**src/rtl/uop_fetch_stage_pkg.sv**
```systemverilog
`default_nettype none
// ============================================================================
// uop_fetch_stage_pkg : shared types and constants for the microcode front end
// Rev 1.0
// ============================================================================
package uop_fetch_stage_pkg;

    localparam int UOP_BUF_SIZE     = 256;
    localparam int INSTR_WIDTH      = 32;
    localparam int UOP_BUF_WIDTH    = 2 * INSTR_WIDTH;
    localparam int BRANCH_TAG_WIDTH = 4;
    localparam int UOP_ADDR_WIDTH   = $clog2(UOP_BUF_SIZE);

    localparam logic [3:0] BRANCH_OPCODE = 4'hB;

    typedef struct packed {
        logic [INSTR_WIDTH-1:0]      instruction;
        logic [BRANCH_TAG_WIDTH-1:0] branch_tag;
    } fetched_instruction;

    function automatic logic is_branch(input logic [INSTR_WIDTH-1:0] instr);
        return instr[INSTR_WIDTH-1 -: 4] == BRANCH_OPCODE;
    endfunction

endpackage
`default_nettype wire

```
**src/rtl/uop_branch_tagger.sv**
```systemverilog
`default_nettype none
// ============================================================================
// uop_branch_tagger : branch detection and tag assignment for one fetch pair
// Rev 1.0
// ============================================================================
module uop_branch_tagger
    import uop_fetch_stage_pkg::*;
(
    input  logic [INSTR_WIDTH-1:0]      instr_1_i,
    input  logic [INSTR_WIDTH-1:0]      instr_2_i,
    input  logic [BRANCH_TAG_WIDTH-1:0] tag_i,
    output logic [BRANCH_TAG_WIDTH-1:0] tag_1_o,
    output logic [BRANCH_TAG_WIDTH-1:0] tag_2_o,
    output logic [BRANCH_TAG_WIDTH-1:0] tag_next_o
);

    logic w_br_1;
    logic w_br_2;

    assign w_br_1 = is_branch(instr_1_i);
    assign w_br_2 = is_branch(instr_2_i);

    // The younger instruction is speculative past an older branch in the pair
    assign tag_1_o    = tag_i;
    assign tag_2_o    = tag_i   + {{(BRANCH_TAG_WIDTH-1){1'b0}}, w_br_1};
    assign tag_next_o = tag_2_o + {{(BRANCH_TAG_WIDTH-1){1'b0}}, w_br_2};

endmodule
`default_nettype wire

```
**src/rtl/uop_fetch_stage.sv**
```systemverilog
`default_nettype none
// ============================================================================
// uop_fetch_stage : fetches two micro-ops per line, tags branches, valid/stall out
// Rev 1.0
// ============================================================================
module uop_fetch_stage
    import uop_fetch_stage_pkg::*;
(
    input  logic                      clk,
    input  logic                      reset,
    input  logic                      clear,
    input  logic                      prev_valid,
    input  logic                      next_stalled,
    input  logic [UOP_BUF_WIDTH-1:0]  uop,
    output logic [UOP_ADDR_WIDTH-1:0] uop_addr,
    output logic                      valid,
    output logic                      stalled,
    output fetched_instruction        instruction_1,
    output fetched_instruction        instruction_2
);

    logic [UOP_ADDR_WIDTH-1:0]   pc_q, pc_d;
    logic [BRANCH_TAG_WIDTH-1:0] tag_q, tag_d;
    logic                        valid_q, valid_d;
    fetched_instruction          instr_1_q, instr_1_d;
    fetched_instruction          instr_2_q, instr_2_d;

    logic                        w_advance;
    logic [INSTR_WIDTH-1:0]      w_uop_1;
    logic [INSTR_WIDTH-1:0]      w_uop_2;
    logic [BRANCH_TAG_WIDTH-1:0] w_tag_1;
    logic [BRANCH_TAG_WIDTH-1:0] w_tag_2;
    logic [BRANCH_TAG_WIDTH-1:0] w_tag_next;
    logic [UOP_ADDR_WIDTH-1:0]   w_pc_inc;

    assign w_uop_1 = uop[INSTR_WIDTH-1:0];
    assign w_uop_2 = uop[UOP_BUF_WIDTH-1:INSTR_WIDTH];

    assign stalled   = valid_q & next_stalled;
    assign w_advance = prev_valid & ~stalled & ~clear;

    // Explicit wrap keeps non-power-of-two buffer sizes correct
    assign w_pc_inc = (pc_q == UOP_ADDR_WIDTH'(UOP_BUF_SIZE - 1))
                    ? '0 : pc_q + UOP_ADDR_WIDTH'(1);

    uop_branch_tagger u_tagger (
        .instr_1_i  (w_uop_1),
        .instr_2_i  (w_uop_2),
        .tag_i      (tag_q),
        .tag_1_o    (w_tag_1),
        .tag_2_o    (w_tag_2),
        .tag_next_o (w_tag_next)
    );

    always_comb begin
        pc_d      = pc_q;
        tag_d     = tag_q;
        valid_d   = valid_q;
        instr_1_d = instr_1_q;
        instr_2_d = instr_2_q;
        if (clear) begin
            pc_d    = '0;
            tag_d   = '0;
            valid_d = 1'b0;
        end else if (w_advance) begin
            pc_d      = w_pc_inc;
            tag_d     = w_tag_next;
            valid_d   = 1'b1;
            instr_1_d = '{instruction: w_uop_1, branch_tag: w_tag_1};
            instr_2_d = '{instruction: w_uop_2, branch_tag: w_tag_2};
        end else if (!stalled) begin
            valid_d = 1'b0;
        end
    end

    always_ff @(posedge clk or negedge reset) begin
        if (!reset) begin
            pc_q      <= '0;
            tag_q     <= '0;
            valid_q   <= 1'b0;
            instr_1_q <= '0;
            instr_2_q <= '0;
        end else begin
            pc_q      <= pc_d;
            tag_q     <= tag_d;
            valid_q   <= valid_d;
            instr_1_q <= instr_1_d;
            instr_2_q <= instr_2_d;
        end
    end

    assign uop_addr      = pc_q;
    assign valid         = valid_q;
    assign instruction_1 = instr_1_q;
    assign instruction_2 = instr_2_q;

endmodule
`default_nettype wire

```
**config.mk**
```make
export PLATFORM = asap7
export DESIGN_NAME = uop_fetch_stage
export DESIGN_NICKNAME = d
export VERILOG_FILES = /design/src/rtl/uop_fetch_stage_pkg.sv /design/src/rtl/uop_branch_tagger.sv /design/src/rtl/uop_fetch_stage.sv
export SDC_FILE = /design/constraint.sdc
export NUM_CORES = 1
export LEC_CHECK = 0
export BUFFER_PORTS_ARGS = -buffer_cell BUFx3_ASAP7_75t_R
export CAP_MARGIN = 5
export CORE_MARGIN = 1
export CORE_UTILIZATION = 45
export CORNER = BC
export DETAILED_ROUTE_END_ITERATION = 16
export PLACE_DENSITY = 0.83
export SYNTH_ARGS = -nofsm -noshare
export SYNTH_HDL_FRONTEND = slang
export SYNTH_SLANG_ARGS = --single-unit
```
**constraint.sdc**
```tcl
# times in ps, capacitances in fF
create_clock -name clk -period 210 [get_ports clk]
set_input_delay 10.5 -clock clk [delete_from_list [all_inputs] [get_ports clk]]
set_output_delay 10.5 -clock clk [all_outputs]
set_load 1 [all_outputs]
```
======== Yosys cells after proc, flatten, opt, wreduce, memory -nomap -nowiden ========
Cells that the tools add are included.
storage, ports and cells
  register bits ........................... 85
  input bits .............................. 69
  output and inout port bits .............. 82
  word-level logic and storage cells ...... 29
cells by class
  add/subtract/negate cells ............... 3
  eq/ne operators ......................... 4
  mux-type cells .......................... 8
  bitwise logic cells ..................... 5
  reduce and logical (&&, ||, !) cells .... 2
operators with widths
  cell                   number
  $mux W8                3
  $add A4 B1 Y4          2
  $add A8 B1 Y8 const B  1
  $eq A4 B4 Y1 const B   2
  $eq A8 B8 Y1 const B   1
  $mux W4                2
  $and A1 B1 Y1          3
  $mux W1                3
  $ne A3 B2 Y1 const B   1
  $not A1 Y1             2
  $reduce_and A2 Y1      1
  $reduce_bool A2 Y1     1

======== Depth between registers and ports, before layout ========
Gate-level depths: netlist of run 1.
  depth in word-level cells ............... 6
  gate-level depth with buffers ........... 7
  depth with buffers taken out ............ 5

======== Hierarchy ========
From an unflattened synthesis of run 1, not the netlist that was laid out.
second synthesis, totals
  cell total of the unflattened synthesis .. 397
  area total of the unflattened synthesis .. 58.947 um^2
by module, submodules not included
  module             instances  cells each  area each (um^2)  sequential area each (um^2)
  uop_fetch_stage    1          375         56.483            32.222
  uop_branch_tagger  1          22          2.464             0.000

======== Worst setup path before layout of run 1 ========
Ideal clock, no wire load.
  kind .................................... register to register
  from .................................... register pc_q[0], in the netlist uop_addr[0]
  to ...................................... register pc_q[7], in the netlist uop_addr[7]
  setup time .............................. 14.6 ps
  arrival ................................. 152.4 ps
  required time ........................... 195.4 ps
  path slack .............................. 42.9 ps
  stages on the path, launching flop included .. 5
  path buffers ............................ 0
  period minus slack after synthesis ...... 167.1 ps
  cell sequence ........................... DFFASRHQNx1 > OR4x1 > OR5x1 > XNOR2x2 > AND2x2
between the ends
  longest elaborated chain between the ends .. 4
  elaborated cells on any way between the ends .. 5
  those cells by class .................... 1 x add/sub; 1 x eq/ne; 3 x mux
ends and longest elaborated chain
  what                                                  line                                          source
  start: declaration                                    uop_fetch_stage.sv:22                         logic [UOP_ADDR_WIDTH-1:0] pc_q, pc_d;
  start signal: assignment                              uop_fetch_stage.sv:84                         pc_q <= pc_d;
  $add A8 B1 Y8 / $eq A8 B8 Y1 (equally long branches)  uop_fetch_stage.sv:44, uop_fetch_stage.sv:43
  $mux W8 *                                             uop_fetch_stage.sv:44                         ? '0 : pc_q + UOP_ADDR_WIDTH'(1);
  $mux W8 *                                             uop_fetch_stage.sv:65                         end else if (w_advance) begin
  $mux W8 *                                             uop_fetch_stage.sv:61                         if (clear) begin
Every way passes the cells marked *; elsewhere a longest branch is shown, timed or not. The select of a mux whose other input is x is not followed.
A chain may end at the register's enable or synchronous reset.

======== Worst setup path in the final report of run 1 ========
  from .................................... register valid_q, in the netlist valid
  to ...................................... register instr_1_q, in the netlist instruction_1[33]
between the ends
  longest elaborated chain between the ends .. 5
ends and longest elaborated chain
  what                                line                   source
  start: declaration                  uop_fetch_stage.sv:24  logic valid_q, valid_d;
  start signal: assignment            uop_fetch_stage.sv:86  valid_q <= valid_d;
  $and A1 B1 Y1                       uop_fetch_stage.sv:39  assign stalled = valid_q & next_stalled;
  $not A1 Y1                          uop_fetch_stage.sv:40  assign w_advance = prev_valid & ~stalled & ~clear;
  $and A1 B1 Y1 (2 in a row)          uop_fetch_stage.sv:40
  $reduce_and A2 Y1 (no source line)  n/a
  end signal: assignment              uop_fetch_stage.sv:87  instr_1_q <= instr_1_d;
  end: declaration                    uop_fetch_stage.sv:25  fetched_instruction instr_1_q, instr_1_d;
Every way passes these cells.

==> impl_metrics.yaml, run 1 <==
synthesis:
  ys_ff_latch: 85
  synthSimpleGateAreaFrac: 0.166
  synth_area_um2: 56.0
  ys.flop_type: "DFFASRHQNx1"
  synth_comb_area_leader: "simple AND/OR/NAND/NOR gates"
  yosys.area_share.adder: 0.00234
  ys_async_sr_fraction: 1.00
  synth_top_area_frac: 0.575
  synth_xor_area_frac: 0.0177
  yosysMostFrequentCell: "INVx1"
  synth_area_per_cell_um2: 0.144
  ys_types: 30
  synth_compound_area_frac: 0.137
  syn_inst: 388
  yosysWarnings: 1
  synth.area.top_cells: "DFFASRHQNx1 57%, AND2x2 11%, AO21x1 10%, INVx1 6.9%, OA21x2 1.3%"
  ys_seq_area_frac: 0.575
  yosysTopAreaCell: "DFFASRHQNx1"
  synthTopCellsByCount: "89 x INVx1, 85 x DFFASRHQNx1, 72 x AND2x2"
run_status:
  outcome: "completed"
timing:
  max_freq_mhz: 5330
  drv_slew: 0
  min_period_ps: 188
  final_hold_viol_count: 0
  setup_viol: 0
  slew_headroom: 0.607
  final.period_utilization: 0.894
  max_slew.worst_pin.slew_ps: 126
  skew_ps: 3.15
  rsz0062_at_grt: "no"
  finalSetupTns_ps: 0
setup_path:
  startpoint_type: "register"
  cp_data_arrival_time_ps: 221
  crit_path_end_kind: "register"
  worstSetupPathType: "register to register"
  cp_max_fo: 23
  worstPathRequired_ps: 243
floorplanning:
  core-area_um2: 123
  die_y_um: 13.2
  io-pin-count: 151
  die_area_um2: 173
  die_x_um: 13.2
  initial_utilization: 0.455
  core.rowCount: 41
detailed_routing:
  wl_per_cell_um: 1.67
  m3_wirelength_um: 713
  vias: 4846
  wl_m2_um: 474
  m4_length_um: 138
  dr.pass1.iters: 3
  drc: 0
  via_per_inst: 5.73
  drt-total-wl_mm: 1.41
  ant_nets: 0
  first_iter_violations: 111
clock_network:
  worstSkewPairLatency_ps: 47
  cts_hold_buf: 135
  h-tree-depth: 3
  clock-sinks: 85
  path_clk_slew_ps: 19
  numCtsBuffers: 9
  cts_tree: "built"
  cts_setup_buffers: 0
  cts_root_buf: "BUFx4"
  postCtsResizedCells: 0
  cts_buffer_depth: 2
grt:
  m2_usage: 0.198
  grt_overflow: 0
  grt_util_all_layers: 0.0999
  m4_usage: 0.0372
  m3_usage: 0.212
  grt_pass1_vias: 4856
  grt_max_degree: 38
  grt.busiest_layer: "M3"
  grt_pass1_wl_mm: 2.28
layout:
  synthToLayoutAreaGrowth_pct: 54.4
  fin_nets: 829
  antennaDiodeCount: 0
  fillers: 534
  fin_area_um2: 86.5
  fin_util: 0.703
  drive_above_1_share: 0.537
power:
  vdd_drop_max_mv: 10.3
  p_total_w: 0.00145
  powerDensity_nw_per_um2: 16800
  power.leakage_nw: 43.9
flow_run:
  drv_cap: 0
placement:
  placed_area_um2: 74.7
  port_buffers: 150
  place.gp.congestion: 0.546
  hpwl_um: 950
min_path:
  min_path_type: "primary input to register"
## final timing paths
path	startpoint	end	slack, ps	cells after the start
worst max-delay path	valid$_DFFE_PN0P_	instruction_1[33]$_DFFE_PN0P_	22	6
worst min-delay path	clear	instruction_1[2]$_DFFE_PN0P_	7	4
worst max register to register	valid$_DFFE_PN0P_	instruction_1[33]$_DFFE_PN0P_	22	6
worst min register to register	instruction_2[0]$_DFFE_PN0P_	instruction_2[0]$_DFFE_PN0P_	48	2
max in group asynchronous	reset	instruction_1[0]$_DFFE_PN0P_	148	5
min in group asynchronous	reset	valid$_DFFE_PN0P_	11	5
## cells by family (layout without fill, tap and decap cells)
kind of cell / count (synthesis) / in the layout
simple gates: 103 / 103
flops: 85 / 85
buf+inv: 109 / 401
other cells: 1 / 85
fa+ha+maj: 1 / 1
compound gates: 83 / 83
xor+xnor: 6 / 6
## cells in the final DEF, fill, tap and decap left out, types with 3 or more instances in the layout
| cell | Yosys | routed |
|---|---|---|
| AO21x1 | 66 | 66 |
| OR2x2 | 4 | 4 |
| NAND2x1 | 8 | 8 |
| BUFx2 | 9 | 137 |
| INVx1 | 89 | 89 |
| BUFx4 | 0 | 9 |
| OR4x1 | 3 | 3 |
| OR3x1 | 4 | 4 |
| AND2x2 | 72 | 72 |
| TIEHIx1 | 1 | 85 |
| DFFASRHQNx1 | 85 | 85 |
| OA21x2 | 7 | 7 |
| OAI21x1 | 5 | 5 |
| AND3x1 | 4 | 4 |
| BUFx3 | 7 | 153 |
| BUFx6f | 3 | 6 |
## flip-flops by register name (all words and copies together) (netlist names)
register,flops
tag_q,4
uop_addr,8
instruction_1,36
valid,1
instruction_2,36
## report_power, final
group,total [W],internal [W],switching [W]
logic,0.000453,0.000259,0.000194
clock network,0.000416,0.000214,0.000202
registers,0.000585,0.000558,0.0000266
total,0.00145,0.00103,0.000422
## stage by stage
stage	hold slack (ps)	std cells	setup WS [ps]
global route	4.28	846	18.0
global placement	22.8	694	33.1
floorplan	-6.40	472	42.9
CTS	0.0576	844	26.6
detailed placement	24.4	694	29.5
finish	7.26	846	22.3
## routing by layer
layer / part of all wire / vias to the layer above
M3: 0.50 / 341
M6: 0 / 0
M4: 0.098 / 93
M1: - / 1823
M5: 0.061 / 0
M2: 0.34 / 2589
M7: 0 / -
## final cells by class
cell class,count,area [um^2],share of cell area
Inverter,90,3.97,0.0458
Timing Repair Buffer,296,24.2,0.280
Multi-Input combinational cell,193,18.1,0.209
Clock inverter,2,0.160,0.00185
Tap cell,82,2.39,0.0276
Sequential cell,85,32.2,0.372
Tie cell,85,3.72,0.0430
Clock buffer,13,1.74,0.0200
## worst max-delay path: stages (launching register included)
cell and delay [ps]:
DFFASRHQNx1 47, INVx3 7, AO21x2 28, NOR2x2 28, BUFx6f 25, AND2x2 19, AO21x1 11
Note: power is estimated with default switching activity, not from simulation.
==> run 2: changes to the inputs <==
==> constraint.sdc (replaced) <==
# times in ps, capacitances in fF
create_clock -name clk -period 210 [get_ports clk]
set_input_delay 42 -clock clk [delete_from_list [all_inputs] [get_ports clk]]
set_output_delay 42 -clock clk [all_outputs]
set_load 1 [all_outputs]
==> impl_metrics.yaml, run 2 (synthesis gave the netlist of run 1 again) <==
layout:
  fillers: 662
  fin_nets: 691
  fin_util: 0.618
  drive_above_1_share: 0.435
  mostFrequentLayoutCells: "153 x BUFx3, 89 x INVx1, 85 x DFFASRHQNx1, 85 x TIEHIx1, 72 x AND2x2"
  antennaDiodeCount: 0
  seqCellArea_um2: 32.2
  synthToLayoutAreaGrowth_pct: 35.7
  multi_input_area_um2: 18.1
  layout_commonest_cell: "BUFx3"
setup_path:
  cp_cell_sequence: "INVx3 > AO21x2 > NOR2x2 > BUFx6f > AND2x2 > AO21x1"
  worstSetupPathType: "register to register"
  critPathMaxStageDelay_ps: 47
  path_buf_inv: 2
  regToRegSetupSlack_ps: 22
  cp_top_family: "flip-flops"
  cp_max_fo: 36
  startpoint_type: "register"
  slowest_stage: "DFFASRHQNx1"
  crit_path_end_kind: "register"
  worstPathRequired_ps: 243
  cp_data_arrival_time_ps: 221
grt:
  grt_util_all_layers: 0.0855
  grt_pass1_wl_mm: 1.93
  grt_pass1_vias: 4092
  grt_max_degree: 46
  grt_overflow: 0
floorplanning:
  core-area_um2: 123
  initial_utilization: 0.455
  core.rowCount: 41
  die_y_um: 13.2
  die_x_um: 13.2
  die_area_um2: 173
  io-pin-count: 151
detailed_routing:
  wl_m2_um: 430
  ant_nets: 0
  drc: 0
  vias: 4106
  first_iter_violations: 94
  m3_wirelength_um: 536
  drt-total-wl_mm: 1.18
  dr.pass1.iters: 3
  via_per_inst: 5.80
  m4_length_um: 136
  wl_per_cell_um: 1.67
timing:
  final.period_utilization: 0.895
  setup_viol: 0
  skew_ps: 2.96
  max_freq_mhz: 5320
  hold_slack_ps: 6.90
  min_period_ps: 188
  final_hold_viol_count: 0
  drv_slew: 0
  rsz0062_at_grt: "no"
  max_slew.worst_pin.slew_ps: 112
  slew_headroom: 0.650
  finalSetupTns_ps: 0
placement:
  port_buffers: 150
  hpwl_um: 924
  place.gp.congestion: 0.551
power:
  power_frac_seq: 0.435
  power_frac_comb: 0.288
  swShare: 0.298
  vdd_drop_max_mv: 9.97
  powerDensity_nw_per_um2: 17700
  switchingPower_w: 0.000401
  power.leakage_nw: 37.3
  p_clk_frac: 0.278
  p_int_w: 0.000943
run_status:
  outcome: "completed"
min_path:
  min_path_type: "primary input to register"
clock_network:
  path_clk_slew_ps: 20
  worstSkewPairLatency_ps: 48
  cts_tree: "built"
  numCtsBuffers: 9
  cts_root_buf: "BUFx4"
  clock-sinks: 85
  cts_buffer_depth: 2
  h-tree-depth: 3
flow_run:
  drv_cap: 0
## run 2: stage by stage
stage | std cells | total power (W) | setup slack, ps | area [um^2]
detailed placement | 692 | 0.000986 | 24.9 | 74.4
global placement | 692 | 0.000981 | 26.9 | 74.4
global route | 708 | 0.00139 | 21.4 | 76.1
finish | 708 | 0.00134 | 21.9 | 76.1
floorplan | 472 | 0.000796 | 42.6 | 59.7
CTS | 707 | 0.00135 | 30.6 | 76.0
## run 2: path summary, 6_finish.rpt
check	from	end	cells after the start
max	valid$_DFFE_PN0P_	instruction_1[31]$_DFFE_PN0P_	6
min	prev_valid	valid$_DFFE_PN0P_	2
max reg2reg	valid$_DFFE_PN0P_	instruction_1[31]$_DFFE_PN0P_	6
min reg2reg	instruction_2[0]$_DFFE_PN0P_	instruction_2[0]$_DFFE_PN0P_	2
max in group asynchronous	reset	instruction_2[2]$_DFFE_PN0P_	3
min in group asynchronous	reset	instruction_1[18]$_DFFE_PN0P_	2
## run 2: cell type report
type,count,share of cell area
clock buffers,12,0.0184
clock inverters,3,0.00307
inverters,90,0.0521
multi-input cells,193,0.238
flip-flops and latches,85,0.424
well taps,82,0.0314
tie cells,85,0.0489
repair buffers,158,0.185
## run 2: power groups by stage
stage | sequential, W | clock (W) | combinational [W]
2_1_floorplan | 0.000593 | 0 | 0.000203
3_3_place_gp | 0.000597 | 0 | 0.000384
3_5_place_dp | 0.000598 | 0 | 0.000388
4_1_cts | 0.000585 | 0.000379 | 0.000390
5_1_grt | 0.000587 | 0.000397 | 0.000408
6_report | 0.000584 | 0.000373 | 0.000387
## run 2: worst register-to-register path, delay by kind of cell (launching register included)
kind	cells	stage delay, ps
flip-flops	1	47
AO/OA/AOI/OAI	2	46
AND/OR/NAND/NOR	2	55
buffers and inverters	2	27
## run 2: routing by layer
metal,global-route usage,vias up
M1,-,1549
M2,0.188,2158
M3,0.158,306
M4,0.0368,91
M5,0.0440,2
M6,0,0
M7,0,-
## run 2: what timing repair did
| action | in CTS | in global routing |
|---|---|---|
| hold buffers | 0 | 1 |
| setup buffers | 0 | 0 |
| gates resized for setup | 0 | 0 |
| hold endpoints to repair | 0 | 3 |
==> run 3: changes to the inputs <==
BUFFER_PORTS_ARGS = unset   (was -buffer_cell BUFx3_ASAP7_75t_R)
CTS_BUF_LIST = BUFx16f_ASAP7_75t_R   (was unset)
DONT_BUFFER_PORTS = 1   (was unset)
PLACE_DENSITY = 0.72   (was 0.83)
==> impl_metrics.yaml, run 3 (synthesis gave the netlist of run 1 again) <==
grt:
  grt_pass1_wl_mm: 1.70
  grt_pass1_vias: 3255
  grt_util_all_layers: 0.0761
  grt_max_degree: 86
  grt_overflow: 0
floorplanning:
  initial_utilization: 0.455
  die_x_um: 13.2
  die_y_um: 13.2
  io-pin-count: 151
  core-area_um2: 123
  core.rowCount: 41
  die_area_um2: 173
power:
  power.leakage_nw: 28.8
  vdd_drop_max_mv: 14.0
  powerDensity_nw_per_um2: 22600
detailed_routing:
  ant_nets: 0
  vias: 3471
  first_iter_violations: 77
  drt-total-wl_mm: 1.06
  dr.pass1.iters: 3
  via_per_inst: 6.28
  drc: 0
  wl_per_cell_um: 1.92
setup_path:
  cp_data_arrival_time_ps: 216
  worstPathRequired_ps: 231
  regToRegSetupSlack_ps: 15
  cp_max_fo: 75
  regToRegStartpoint: "valid$_DFFE_PN0P_"
  timing.rr.end: "instruction_2[29]$_DFFE_PN0P_"
  setup.worst_path.end: "instruction_2[29]$_DFFE_PN0P_"
  critPathMaxStageDelay_ps: 44
  critPathLaunch: "valid$_DFFE_PN0P_"
  worstSetupPathType: "register to register"
  reg2reg_depth: 6
  startpoint_type: "register"
  crit_path_end_kind: "register"
  slowest_stage: "DFFASRHQNx1"
  cp_cell_sequence: "INVx3 > AO21x2 > NOR2x2 > BUFx6f > AND2x2 > AO21x1"
timing:
  min_period_ps: 195
  finalSetupTns_ps: 0
  drv_slew: 0
  final_hold_viol_count: 0
  max_freq_mhz: 5120
  rsz0062_at_grt: "no"
  final.period_utilization: 0.929
  layout_setup_ws_ps: 14.9
  slew_headroom: 0.490
  setup_viol: 0
  max_slew.worst_pin.slew_ps: 163
  skew_ps: 3.68
placement:
  dp.cells: 539
  hpwl_um: 773
  place.gp.congestion: 0.548
  pre_cts_ws_ps: 27.6
  port_buffers: 0
layout:
  fillers: 633
  antennaDiodeCount: 0
  synthToLayoutAreaGrowth_pct: 14.5
  layout_commonest_cell: "INVx1"
  drive_above_1_share: 0.248
  mostFrequentLayoutCells: "89 x INVx1, 85 x DFFASRHQNx1, 85 x TIEHIx1"
  fin_nets: 538
  final_cell_count_no_fill: 553
run_status:
  outcome: "completed"
clock_network:
  h-tree-depth: 3
  clock-sinks: 85
  path_clk_slew_ps: 10
  worstSkewPairLatency_ps: 37
  cts_buffer_depth: 2
  cts_setup_buffers: 0
  cts_hold_buf: 1
  numCtsBuffers: 9
  cts_tree: "built"
  cts_root_buf: "BUFx16f"
min_path:
  min_path_type: "primary input to register"
flow_run:
  drv_cap: 0
==> run 3: cell types whose count changed in the layout (fill, tap and decap cells not counted), sizes merged <==
| cell | before | now |
|---|---|---|
| INV | 93 | 94 |
| BUF | 170 | 14 |
==> run 3: worst min-delay path by stage <==
stage	endpoint	cells past startpoint	start
floorplan	instruction_1[0]$_DFFE_PN0P_	0	reset
global placement	instruction_2[30]$_DFFE_PN0P_	0	reset
detailed placement	instruction_2[31]$_DFFE_PN0P_	0	reset
CTS	valid$_DFFE_PN0P_	1	prev_valid
global route	valid$_DFFE_PN0P_	1	prev_valid
finish	valid$_DFFE_PN0P_	1	prev_valid
==> run 3: final cells by class <==
cell class / count / area (um^2) / area share
Timing Repair Buffer: 5 / 0.642 / 0.0100
Multi-Input combinational cell: 193 / 18.1 / 0.282
Clock buffer: 9 / 2.89 / 0.0450
Tap cell: 82 / 2.39 / 0.0373
Clock inverter: 4 / 0.233 / 0.00364
Tie cell: 85 / 3.72 / 0.0579
Sequential cell: 85 / 32.2 / 0.502
Inverter: 90 / 3.97 / 0.0618
==> run 3: metrics by stage <==
step	hold WS [ps]	power (W)	util	instance area, um^2
final	7.48	0.00145	0.521	64.2
after global routing	5.36	0.00150	0.521	64.2
after CTS	6.11	0.00146	0.521	64.2
after detailed placement	28.5	0.000817	0.494	60.9
after global placement	28.8	0.000813	0.494	60.9
after floorplan	25.1	0.000796	-	59.7
==> run 3: layer usage <==
layer	wire, um	vias up	global-route usage
M1	-	1240	-
M2	380	1880	0.169
M3	439	274	0.127
M4	159	77	0.0447
M5	85	0	0.0431
M6	0	0	0
M7	0	-	0
==> run 3: where the power goes <==
part	switching [W]	internal [W]	total, W
Clock	0.000235	0.000394	0.000629
Sequential	0.0000255	0.000564	0.000590
Combinational	0.000139	0.0000920	0.000231
==> run 3: worst max-delay path: cells and delay by family, from the launching register on <==
family	cells	cell delay, ps
flops	1	44
buf+inv	2	36
compound gates	2	40
simple gates	2	36
